--- config.mk ---
export PLATFORM = asap7
export DESIGN_NAME = bomb_round_judge
export DESIGN_NICKNAME = d
export VERILOG_FILES = /design/src/rtl/bomb_pkg.sv /design/src/rtl/sec_tick_gen.sv /design/src/rtl/bomb_round_judge.sv
export SDC_FILE = /design/constraint.sdc
export NUM_CORES = 1
export LEC_CHECK = 0
export ABC_CLOCK_PERIOD_IN_PS = 652
export CAP_MARGIN = 30
export CORE_ASPECT_RATIO = 1.25
export CORE_MARGIN = 0.5
export CORE_UTILIZATION = 35
export CORNER = WC
export CTS_BUF_LIST = BUFx8_ASAP7_75t_R
export DETAILED_ROUTE_END_ITERATION = 12
export DONT_BUFFER_PORTS = 1
export PLACE_DENSITY_LB_ADDON = 0.08
export SETUP_SLACK_MARGIN = 50.0
export SLEW_MARGIN = 25
export SYNTH_ARGS = -nofsm -noshare
export SYNTH_HDL_FRONTEND = slang
export SYNTH_SLANG_ARGS = --single-unit
--- constraint.sdc ---
# times in ps, capacitances in fF
create_clock -name clk -period 652 [get_ports clk]
set_input_delay 32.6 -clock clk [delete_from_list [all_inputs] [get_ports clk]]
set_output_delay 32.6 -clock clk [all_outputs]
set_load 1 [all_outputs]
--- src/rtl/bomb_pkg.sv ---
// Shared definitions for the bomb round judge: FSM state encoding, code width
// and default phase timings.
package bomb_pkg;

    typedef enum logic [2:0] {
        IDLE,
        SHOW,
        ENTRY,
        WIN,
        LOSE,
        RESTART
    } state_t;

    localparam int unsigned CODE_W           = 5;
    localparam int unsigned SHOW_SEC_DEF     = 5;
    localparam int unsigned COUNT_SEC_DEF    = 20;
    localparam int unsigned END_HOLD_SEC_DEF = 3;
    localparam int unsigned MAX_TRIES_DEF    = 3;

endpackage

--- src/rtl/sec_tick_gen.sv ---
// One-second prescaler: tick is high on the last cycle of each TICK_DIV period;
// clr restarts the period so the next cycle counts as cycle 0.
module sec_tick_gen #(
    parameter int unsigned TICK_DIV = 50_000_000
) (
    input  logic clk,
    input  logic rst_p,
    input  logic clr,
    output logic tick
);

    localparam int unsigned CW = (TICK_DIV > 1) ? $clog2(TICK_DIV) : 1;

    logic [CW-1:0] cnt;

    always_comb begin
        tick = (cnt == CW'(TICK_DIV - 1));
    end

    always_ff @(posedge clk) begin
        if (rst_p || clr || tick) begin
            cnt <= '0;
        end else begin
            cnt <= cnt + CW'(1);
        end
    end

endmodule

--- src/rtl/bomb_round_judge.sv ---
// Round judge: times the code display and defuse countdown, checks confirmed
// switch codes against the latched secret, and reports win/lose then restart.
module bomb_round_judge #(
    parameter int unsigned TICK_DIV     = 50_000_000,
    parameter int unsigned SHOW_SEC     = bomb_pkg::SHOW_SEC_DEF,
    parameter int unsigned COUNT_SEC    = bomb_pkg::COUNT_SEC_DEF,
    parameter int unsigned MAX_TRIES    = bomb_pkg::MAX_TRIES_DEF,
    parameter int unsigned END_HOLD_SEC = bomb_pkg::END_HOLD_SEC_DEF,
    parameter int unsigned CODE_W       = bomb_pkg::CODE_W
) (
    input  logic              clk,
    input  logic              rst_p,
    input  logic              showing,
    input  logic              startInput,
    input  logic [CODE_W-1:0] random,
    input  logic [CODE_W-1:0] code_in,
    input  logic              confirm,
    output logic              endOfShow,
    output logic              infail,
    output logic              insuccess,
    output logic              repeatRst,
    output logic [CODE_W-1:0] secret,
    output logic [4:0]        sec_left,
    output logic [1:0]        tries_left
);

    import bomb_pkg::*;

    state_t     state;
    logic       confirm_d;
    logic       tick;
    logic       clr;
    logic       cfm_edge;
    logic       cfm_ok;
    logic       match;
    logic       last_sec;
    logic       out_of_tries;
    logic       abort;
    logic [4:0] sec_dec;
    logic [1:0] tries_dec;

    sec_tick_gen #(
        .TICK_DIV(TICK_DIV)
    ) u_tick (
        .clk  (clk),
        .rst_p(rst_p),
        .clr  (clr),
        .tick (tick)
    );

    // Event decode shared by the FSM and the prescaler clear, so the clear
    // fires on exactly the cycles where the state register changes.
    always_comb begin
        cfm_edge     = confirm & ~confirm_d;
        cfm_ok       = (state == ENTRY) && startInput && cfm_edge;
        match        = cfm_ok && (code_in == secret);
        last_sec     = tick && (sec_left == 5'd1);
        out_of_tries = cfm_ok && !match && (tries_left <= 2'd1);
        abort        = !showing && (state inside {SHOW, ENTRY, WIN, LOSE});
        sec_dec      = (sec_left == '0) ? '0 : sec_left - 5'd1;
        tries_dec    = (tries_left == '0) ? '0 : tries_left - 2'd1;

        clr = 1'b0;
        case (state)
            IDLE:      clr = showing;
            SHOW:      clr = abort || last_sec;
            ENTRY:     clr = abort || match || out_of_tries || last_sec;
            WIN, LOSE: clr = abort || last_sec;
            RESTART:   clr = 1'b1;
            default:   clr = 1'b1;
        endcase
    end

    always_ff @(posedge clk) begin
        if (rst_p) begin
            state      <= IDLE;
            confirm_d  <= 1'b0;
            endOfShow  <= 1'b0;
            infail     <= 1'b0;
            insuccess  <= 1'b0;
            repeatRst  <= 1'b0;
            secret     <= '0;
            sec_left   <= '0;
            tries_left <= '0;
        end else begin
            confirm_d <= confirm;
            repeatRst <= 1'b0;
            if (abort) begin
                state      <= IDLE;
                endOfShow  <= 1'b0;
                infail     <= 1'b0;
                insuccess  <= 1'b0;
                secret     <= '0;
                sec_left   <= '0;
                tries_left <= '0;
            end else begin
                case (state)
                    IDLE: begin
                        if (showing) begin
                            secret     <= random;
                            sec_left   <= 5'(SHOW_SEC);
                            tries_left <= 2'(MAX_TRIES);
                            state      <= SHOW;
                        end
                    end
                    SHOW: begin
                        if (last_sec) begin
                            endOfShow <= 1'b1;
                            sec_left  <= 5'(COUNT_SEC);
                            state     <= ENTRY;
                        end else if (tick) begin
                            sec_left <= sec_dec;
                        end
                    end
                    ENTRY: begin
                        if (match) begin
                            insuccess <= 1'b1;
                            sec_left  <= 5'(END_HOLD_SEC);
                            state     <= WIN;
                        end else begin
                            if (cfm_ok) begin
                                tries_left <= tries_dec;
                            end
                            if (out_of_tries || last_sec) begin
                                infail   <= 1'b1;
                                sec_left <= 5'(END_HOLD_SEC);
                                state    <= LOSE;
                            end else if (tick) begin
                                sec_left <= sec_dec;
                            end
                        end
                    end
                    WIN, LOSE: begin
                        if (last_sec) begin
                            sec_left  <= '0;
                            repeatRst <= 1'b1;
                            infail    <= 1'b0;
                            insuccess <= 1'b0;
                            endOfShow <= 1'b0;
                            state     <= RESTART;
                        end else if (tick) begin
                            sec_left <= sec_dec;
                        end
                    end
                    RESTART: begin
                        state <= IDLE;
                    end
                    default: begin
                        state <= IDLE;
                    end
                endcase
            end
        end
    end

endmodule
# Yosys cells after proc, flatten, opt, wreduce, memory -nomap -nowiden
# Index checks and enable logic that the tools add are counted.
[totals]
register_bits = 46
inputBits = 15
elab_cells = 96
[classes]
n_addsub = 3
n_lt_le_gt_ge = 1
eq_ne = 15
muxes = 29
n_bitwise = 3
n_reduce_logical = 35
[ops]
columns = ["op", "count"]
rows = [
  ["5-bit two-way mux", 7],
  ["26-bit by 1-bit adder with 26-bit output, second input constant", 1],
  ["26-bit equality test, second input constant", 1],
  ["5-bit case mux with 4 select lines", 1],
  ["3-bit two-way mux", 5],
  ["2-bit inequality test, second input constant", 6],
  ["3-bit case mux with 4 select lines", 1],
  ["4-bit AND reduction", 3],
  ["2-bit two-way mux", 4],
  ["4-bit nonzero test", 2],
  ["1-bit logical AND", 7],
  ["1-bit logical OR", 7],
  ["3-bit by 2-bit equality test with 1-bit output, second input constant", 2],
  ["1-bit two-way mux", 6],
  ["1-bit case mux with 2 select lines", 3],
  ["3-bit AND reduction", 2],
  ["2-bit nonzero test", 3],
  ["3-bit OR reduction", 2],
  ["5-bit by 1-bit equality test with 1-bit output, second input constant", 1],
  ["5-bit equality test", 1],
  ["5-bit logical NOT", 1],
  ["5-bit by 1-bit subtractor with 5-bit output, second input constant", 1],
  ["2-bit case mux with 2 select lines", 1],
  ["2-bit AND reduction", 2],
  ["other kinds (13)", 16],
]

# Longest topological paths before layout
# Gate-level depths: netlist of the first run.
[logic_depth]
word_depth = 12
ltp_mapped = 8
ltp_nobuf = 6

# By module
# From an unflattened synthesis of the first run, not the netlist that was laid out.
[unflattened]
hier_cells = 277
area_unflattened_um2 = 35.050
[by_module_without_submodules]
columns = ["module", "n_inst", "cells_per_inst", "area_each_um2", "seq_area_each_um2"]
rows = [
  ["bomb_round_judge", 1, 154, 18.225, 5.832],
  ["sec_tick_gen", 1, 123, 16.825, 7.582],
]

# Least setup slack after synthesis of the first run
# Ideal clock, no wire load.
[synth_path]
path_kind = "reg-to-reg"
start = "register u_tick.cnt[0]"
end = "register u_tick.cnt[23]"
arrival_ps = 504.8
path_slack_ps = 119.6
path_stages_with_launch = 8
n_path_buf = 1
period_less_slack_ps = 532.4
cell_sequence = "DFFHQNx1 -> OR4x1 -> BUFx6f -> OR3x1 -> OR5x1 -> OR4x1 -> XOR2x2 -> AND2x4"
[synth_between]
elab_chain_len = 6
[synth_rtl]
columns = ["element", "line", "text"]
rows = [
  ["start, declared", "sec_tick_gen.sv:14", "logic [CW-1:0] cnt;"],
  ["start signal, assigned", "sec_tick_gen.sv:24", "cnt <= cnt + CW'(1);"],
  ["parallel branches: the longest is 6 deep, another holds 26-bit by 1-bit adder with 26-bit output", "n/a", ""],
]
# Parallel ways; which one is timed is not known.
# A chain may end at the register's enable or synchronous reset.

# Worst setup path after layout of the first run
[layout_path]
start = "register u_tick.cnt[9]"
end = "register u_tick.cnt[23]"
# Same word-level chain as after synthesis.

==> reports/qor.yml, run 1 <==
via_count: 2402
cp-startpoint: "u_tick.cnt[9]$_SDFF_PP0_"
cap_violations: 0
finalSetupViolCount: 0
tightest_slew_ps: 163
grt_pass1_wl_um: 1050
grt_max_degree: 27
diodes: 0
ff2ff_setup_slack_ps: 126
cts_made_buffers: 5
period_needed_ps: 526
worstPathArrival_ps: 577
period_share_pct: 80.7
hold_viol: 0
worstSetupPathType: "reg2reg"
route.m3.wl_um: 337
crit_cells: 6
clk_latency_ps: 69
dieArea_sq_um: 124
cp-end-kind: "flip-flop"
rows: 41
finClkSkew_ps: 3.27
cts_setup_buffers: 0
worstPathRequired_ps: 703
chipWidth_um: 10.1
cts_buffer_depth: 2
routedWlPerCell_um: 1.72
yosysWarnings: 1
route.m4.wl_um: 31
cp_top_family: "simple AND/OR/NAND/NOR gates"
reg2reg_from: "u_tick.cnt[9]$_SDFF_PP0_"
min-delay-path-class: "in2reg"
dr.pass1.iters: 2
crit_top_cell: "OR5x1"
routabilityCongestion: 0.533
path_buf_inv: 0
ys_ff_latch: 46
wirelength_um: 633
power_density_nw_per_um2: 5530
drtAntennaViolNets: 0
dp.final_hpwl_um: 473
syn_inst: 285
critical_path.max_stage_delay_ps: 106
io_buffers: 0
gr-total-overflow: 0
crit_fanout: 6
cts_tree: "done"
fmax_mhz: 1900
synthesis.area_sq_um: 36.0
clock_sink_count: 46
synth_area_per_cell_sq_um: 0.126
irDropWorstVdd_mv: 1.42
yosysTopAreaCellShare_pct: 37.3
path_clk_slew_ps: 25
area_growth_pct: 8.23
nNetsFinal: 300
crit_path_end: "u_tick.cnt[23]$_SDFF_PP0_"
drive_above_1_share_pct: 26.9
fin_tns_setup_ps: 0
ys_seq_area_share_pct: 37.3
start_util_pct: 36.0
grt_pass1_vias: 2387
core_sq_um: 99.8
relSlewSlack_pct: 49.2
syn-num-nets: 300
yosysTopAreaCell: "DFFHQNx1"
async_reset_ff_share_pct: 0
path_cells: "OR5x1, OR3x1, OR5x1, OR4x1, XOR2x2, AND2x4"
grtUsageTotal_pct: 6.68
die_height_um: 12.3
synth_ff_type: "DFFHQNx1"
avgViaCountPerCell: 6.53
synthTopCellsByArea: "DFFHQNx1, AND3x1, NAND2x1, XOR2x2, OA211x2"
cts-htree-levels: 2
totalPowerFinal_mw: 0.215
status: "finished, final reports clean"
synth_most_common_cell: "DFFHQNx1"
rsz0062_at_grt: "no"
dr.max_layer_used: "M5"
cts_resized: 0
rr_worst_depth: 6
cp_slowest_cell: "OR5x1"
slew_viol_final: 0
drtIter0Drc: 49
io_pins: 31
drc: 0
m2_length_um: 241
r2r_end: "u_tick.cnt[23]$_SDFF_PP0_"
clockRootBuffer: "BUFx8"
synth_cell_types: 31
synthTopCellsByCount: "DFFHQNx1, AND3x1, INVx1, NAND2x1, BUFx2"
p_leak_nw: 450
start_kind: "flip-flop"
-- layer usage --
layer,global-route usage [%],vias up
M1,-,983
M2,13.4,1303
M3,14.6,88
M4,1.93,28
M5,2.43,0
M6,0,0
M7,0,-
-- how the worst min path moves through the flow --
| stage | start | end | slack (ps) | cells past startpoint |
|---|---|---|---|---|
| 6_report | random[3] | secret[3]$_SDFFE_PP0P_ | 13 | 2 |
| 5_1_grt | random[3] | secret[3]$_SDFFE_PP0P_ | 10 | 2 |
| 4_1_cts | random[3] | secret[3]$_SDFFE_PP0P_ | 11 | 2 |
| 3_5_place_dp | confirm | confirm_d$_SDFF_PP0_ | 44 | 1 |
| 3_3_place_gp | confirm | confirm_d$_SDFF_PP0_ | 44 | 1 |
| 2_1_floorplan | confirm | confirm_d$_SDFF_PP0_ | 44 | 1 |
-- worst register-to-register path, delay by kind of cell, from the launching register on --
family	cells	stage delay [ps]
and+or+nand+nor	5	351
DFF	1	103
xor gates and xnor gates	1	55
-- what timing repair did --
item / in CTS / in global routing
hold buffers: 8 / 0
hold endpoints to repair: 7 / 0
endpoints found under the setup margin: 0 / 0
-- where the power goes --
group | internal [mW] | switching, mW | leakage [nW]
sequential | 0.0784 | 0.00870 | 119
clock | 0.0250 | 0.0210 | 20.9
combinational | 0.0392 | 0.0426 | 310
total | 0.143 | 0.0724 | 450
-- per-stage QoR --
stage / utilization (%) / std cells / setup slack [ps] / hold WS, ps / instance area (sq um)
2_1_floorplan: - / 285 / 120 / 43.5 / 36.0
3_3_place_gp: 37.3 / 352 / 126 / 43.9 / 37.2
3_5_place_dp: 37.3 / 352 / 123 / 44.1 / 37.2
4_1_cts: 39.0 / 368 / 126 / 11.0 / 38.9
5_1_grt: 39.0 / 368 / 115 / 10.0 / 38.9
6_report: 39.0 / 368 / 126 / 12.6 / 38.9
-- sequential cells by signal, indices dropped and copies added, names as in the netlist --
register and cells:
u_tick.cnt 26, sec_left 5, secret 5, state 3, tries_left 2, confirm_d 1, endOfShow 1, infail 1
insuccess 1, repeatRst 1
-- layout by cell type (no fill, tap or decap), types with 3 or more instances in the layout --
cell type,count
OR5x1,5
NOR3x1,3
NOR2x1,6
OR2x2,6
NAND2x1,28
XOR2x2,11
AOI21x1,4
OAI21x1,7
AND5x1,6
INVx1,29
OR3x1,13
OA21x2,10
BUFx2,11
DFFHQNx1,46
OA211x2,13
AND3x1,34
AO21x1,12
AND4x1,5
OR4x1,5
BUFx8,6
AND2x2,15
-- cells by family (layout without fill, tap and decap cells) --
| group | Yosys count | in the layout | synth area share (%) |
|---|---|---|---|
| XOR/XNOR | 13 | 13 | 5.84 |
| buffers and inverters | 46 | 47 | 7.26 |
| AND/OR/NAND/NOR | 128 | 128 | 33.4 |
| AO/OA/AOI/OAI | 52 | 52 | 16.2 |
| flip-flops | 46 | 46 | 37.3 |
-- layout make-up --
cell class	count	area (sq um)
Inverter	28	1.22
Timing Repair Buffer	11	0.802
Clock buffer	6	1.05
Fill cell	507	60.9
Multi-Input combinational cell	193	19.9
Tap cell	82	2.39
Sequential cell	46	13.4
Clock inverter	2	0.102
Power figures use the tool's default switching activity.
==> inputs of run 2 (changes only) <==
--- a/config.mk
+++ b/config.mk
@@ -5,7 +5,7 @@
 export SDC_FILE = /design/constraint.sdc
 export NUM_CORES = 1
 export LEC_CHECK = 0
-export ABC_CLOCK_PERIOD_IN_PS = 652
+export ABC_CLOCK_PERIOD_IN_PS = 530
 export CAP_MARGIN = 30
 export CORE_ASPECT_RATIO = 1.25
 export CORE_MARGIN = 0.5
==> constraint.sdc (replaced) <==
# times in ps, capacitances in fF
create_clock -name clk -period 530 [get_ports clk]
set_input_delay 26.5 -clock clk [delete_from_list [all_inputs] [get_ports clk]]
set_output_delay 26.5 -clock clk [all_outputs]
set_load 1 [all_outputs]
==> reports/qor.yml, run 2 (synthesis gave the netlist of run 1 again) <==
worstPathRequired_ps: 581  # -123 ps
fin_tns_setup_ps: 0  # unchanged
place_area_sq_um: 37.5  # +0.82%
pwr-share-comb_pct: 38.5  # +0.4 points
drtAntennaViolNets: 0  # unchanged
crit_fanout: 4  # -2
fmax_mhz: 2140  # +12%
cts_made_buffers: 5  # unchanged
pwr-share-seq_pct: 39.7  # -0.8 points
grtUsageTotal_pct: 6.82  # +0.14 points
dr.pass1.iters: 2  # unchanged
worstSetupPathType: "reg2reg"
die_height_um: 12.3  # unchanged
timing.hold.ws_ps: 5.08  # -7.50 ps
via_count: 2442  # +1.7%
grt_pass1_vias: 2411  # +1.0%
chipWidth_um: 10.1  # unchanged
tightest_slew_ps: 165  # +2.51 ps
post-route-util_pct: 40.0  # +1.0 points
wirelength_um: 645  # +1.9%
io_buffers: 0  # unchanged
cts-htree-levels: 2  # unchanged
clockRootBuffer: "BUFx8"
cp-end-kind: "flip-flop"
top_register: "u_tick.cnt"
finClkSkew_ps: 4.19  # +0.927 ps
grt_max_degree: 27  # unchanged
worstPathArrival_ps: 518  # -59 ps
min-delay-path-class: "in2reg"
core_sq_um: 99.8  # unchanged
gr-total-overflow: 0  # unchanged
largest_register_ffs: 26  # unchanged
period_needed_ps: 468  # -58.3 ps
routedWlPerCell_um: 1.69  # -1.6%
p_switching_mw: 0.0912  # +26%
swShare_pct: 34.0  # +0.37 points
dp.final_hpwl_um: 486  # +2.8%
period_share_pct: 88.3  # +7.6 points
relSlewSlack_pct: 48.4  # -0.78 points
fill_cells: 506  # -0.20%
grt_pass1_wl_um: 1070  # +1.1%
drc: 0  # unchanged
p_int_mw: 0.177  # +24%
cap_violations: 0  # unchanged
start_util_pct: 36.0  # unchanged
layout_commonest_cell: "DFFHQNx1"
rows: 41  # unchanged
final_cell_mix: "DFFHQNx1, AND3x1, INVx1, NAND2x1, BUFx2"
clkPwrFrac_pct: 21.8  # +0.4 points
cts_buffer_depth: 2  # unchanged
finalSetupViolCount: 0  # unchanged
status: "finished, final reports clean"
clock_sink_count: 46  # unchanged
cts_tree: "done"
path_clk_slew_ps: 27  # +2 ps
nNetsFinal: 313  # +4.3%
avgViaCountPerCell: 6.41  # -1.8%
rsz0062_at_grt: "yes"
io_pins: 31  # unchanged
hold_viol: 0  # unchanged
holdPathStages: 2  # unchanged
area_growth_pct: 11.1
p_leak_nw: 473  # +5.1%
irDropWorstVdd_mv: 1.75  # +23%
diodes: 0  # unchanged
drive_above_1_share_pct: 30.8  # +3.8 points
final_area_sq_um: 40.0  # +2.7%
top_regs: "u_tick.cnt: 26 flops, sec_left: 5 flops, secret: 5 flops"
start_kind: "flip-flop"
power_density_nw_per_um2: 6720  # +21%
drtIter0Drc: 42  # -14%
routabilityCongestion: 0.532  # -0.30%
clk_latency_ps: 70  # about the same
dieArea_sq_um: 124  # unchanged
rr_worst_depth: 7  # +1
slew_viol_final: 0  # unchanged
[run 2: changes by cell type in the layout (fill, tap and decap cells not counted)]
cell	before	now
AND3x1	34	33
BUFx3	0	2
BUFx2	11	22
AND3x2	0	1
INVx4	0	1
INVx1	29	28
[run 2: power by group through the flow]
stage	registers (mW)	logic [mW]	clock network, mW
finish	0.107	0.103	0.0586
CTS	0.107	0.103	0.0604
floorplan	0.107	0.0972	0
detailed placement	0.110	0.102	0
global placement	0.110	0.102	0
global route	0.108	0.109	0.0623
[run 2: through the flow]
stage / cells / setup slack (ps) / total power, mW
6_report: 381 / 62.3 / 0.268
3_5_place_dp: 356 / 43.1 / 0.212
5_1_grt: 381 / 46.3 / 0.279
3_3_place_gp: 356 / 47.6 / 0.212
2_1_floorplan: 285 / -1.23 / 0.204
4_1_cts: 375 / 51.8 / 0.270
[run 2: what timing repair did]
item	in CTS	in global routing
resized for setup	0	2
endpoints found under the hold margin	9	0
setup endpoints to repair	3	26
setup buffers	3	6
cloned	0	0
hold buffers	8	0
pin swaps	0	6
[run 2: routing by layer]
layer	track usage (%)	wire, um	share of wire, %	up-vias
M7	0	0	0	-
M6	0	0	0	0
M5	2.46	24	3.7	0
M4	1.93	32	5.0	31
M3	14.8	339	53	82
M2	13.8	248	38	1321
M1	-	-	-	1008
[run 2: worst paths after layout]
path                       startpoint                         to  slack [ps]
max reg2reg  u_tick.cnt[8]$_SDFF_PP0_  u_tick.cnt[25]$_SDFF_PP0_          62
min                         random[3]     secret[3]$_SDFFE_PP0P_           5
max          u_tick.cnt[8]$_SDFF_PP0_  u_tick.cnt[25]$_SDFF_PP0_          62
min reg2reg  u_tick.cnt[3]$_SDFF_PP0_   u_tick.cnt[3]$_SDFF_PP0_         100
[run 2: worst max-delay path, stage by stage, from the launching register on]
cell and delay (ps):
DFFHQNx1 97, OR5x1 71, OR3x1 50, OR5x1 85, BUFx3 40, OR3x1 55
XNOR2x1 20, AND2x2 31
[run 2: final cells by class]
type	instances	area (sq um)	share of cell area [%]
inverter	28	1.22	3.06
clock inverter	2	0.146	0.365
tap	82	2.39	5.98
multi-input combinational	193	20.0	49.9
timing repair buffer	24	1.78	4.45
sequential	46	13.4	33.6
clock buffer	6	1.05	2.63
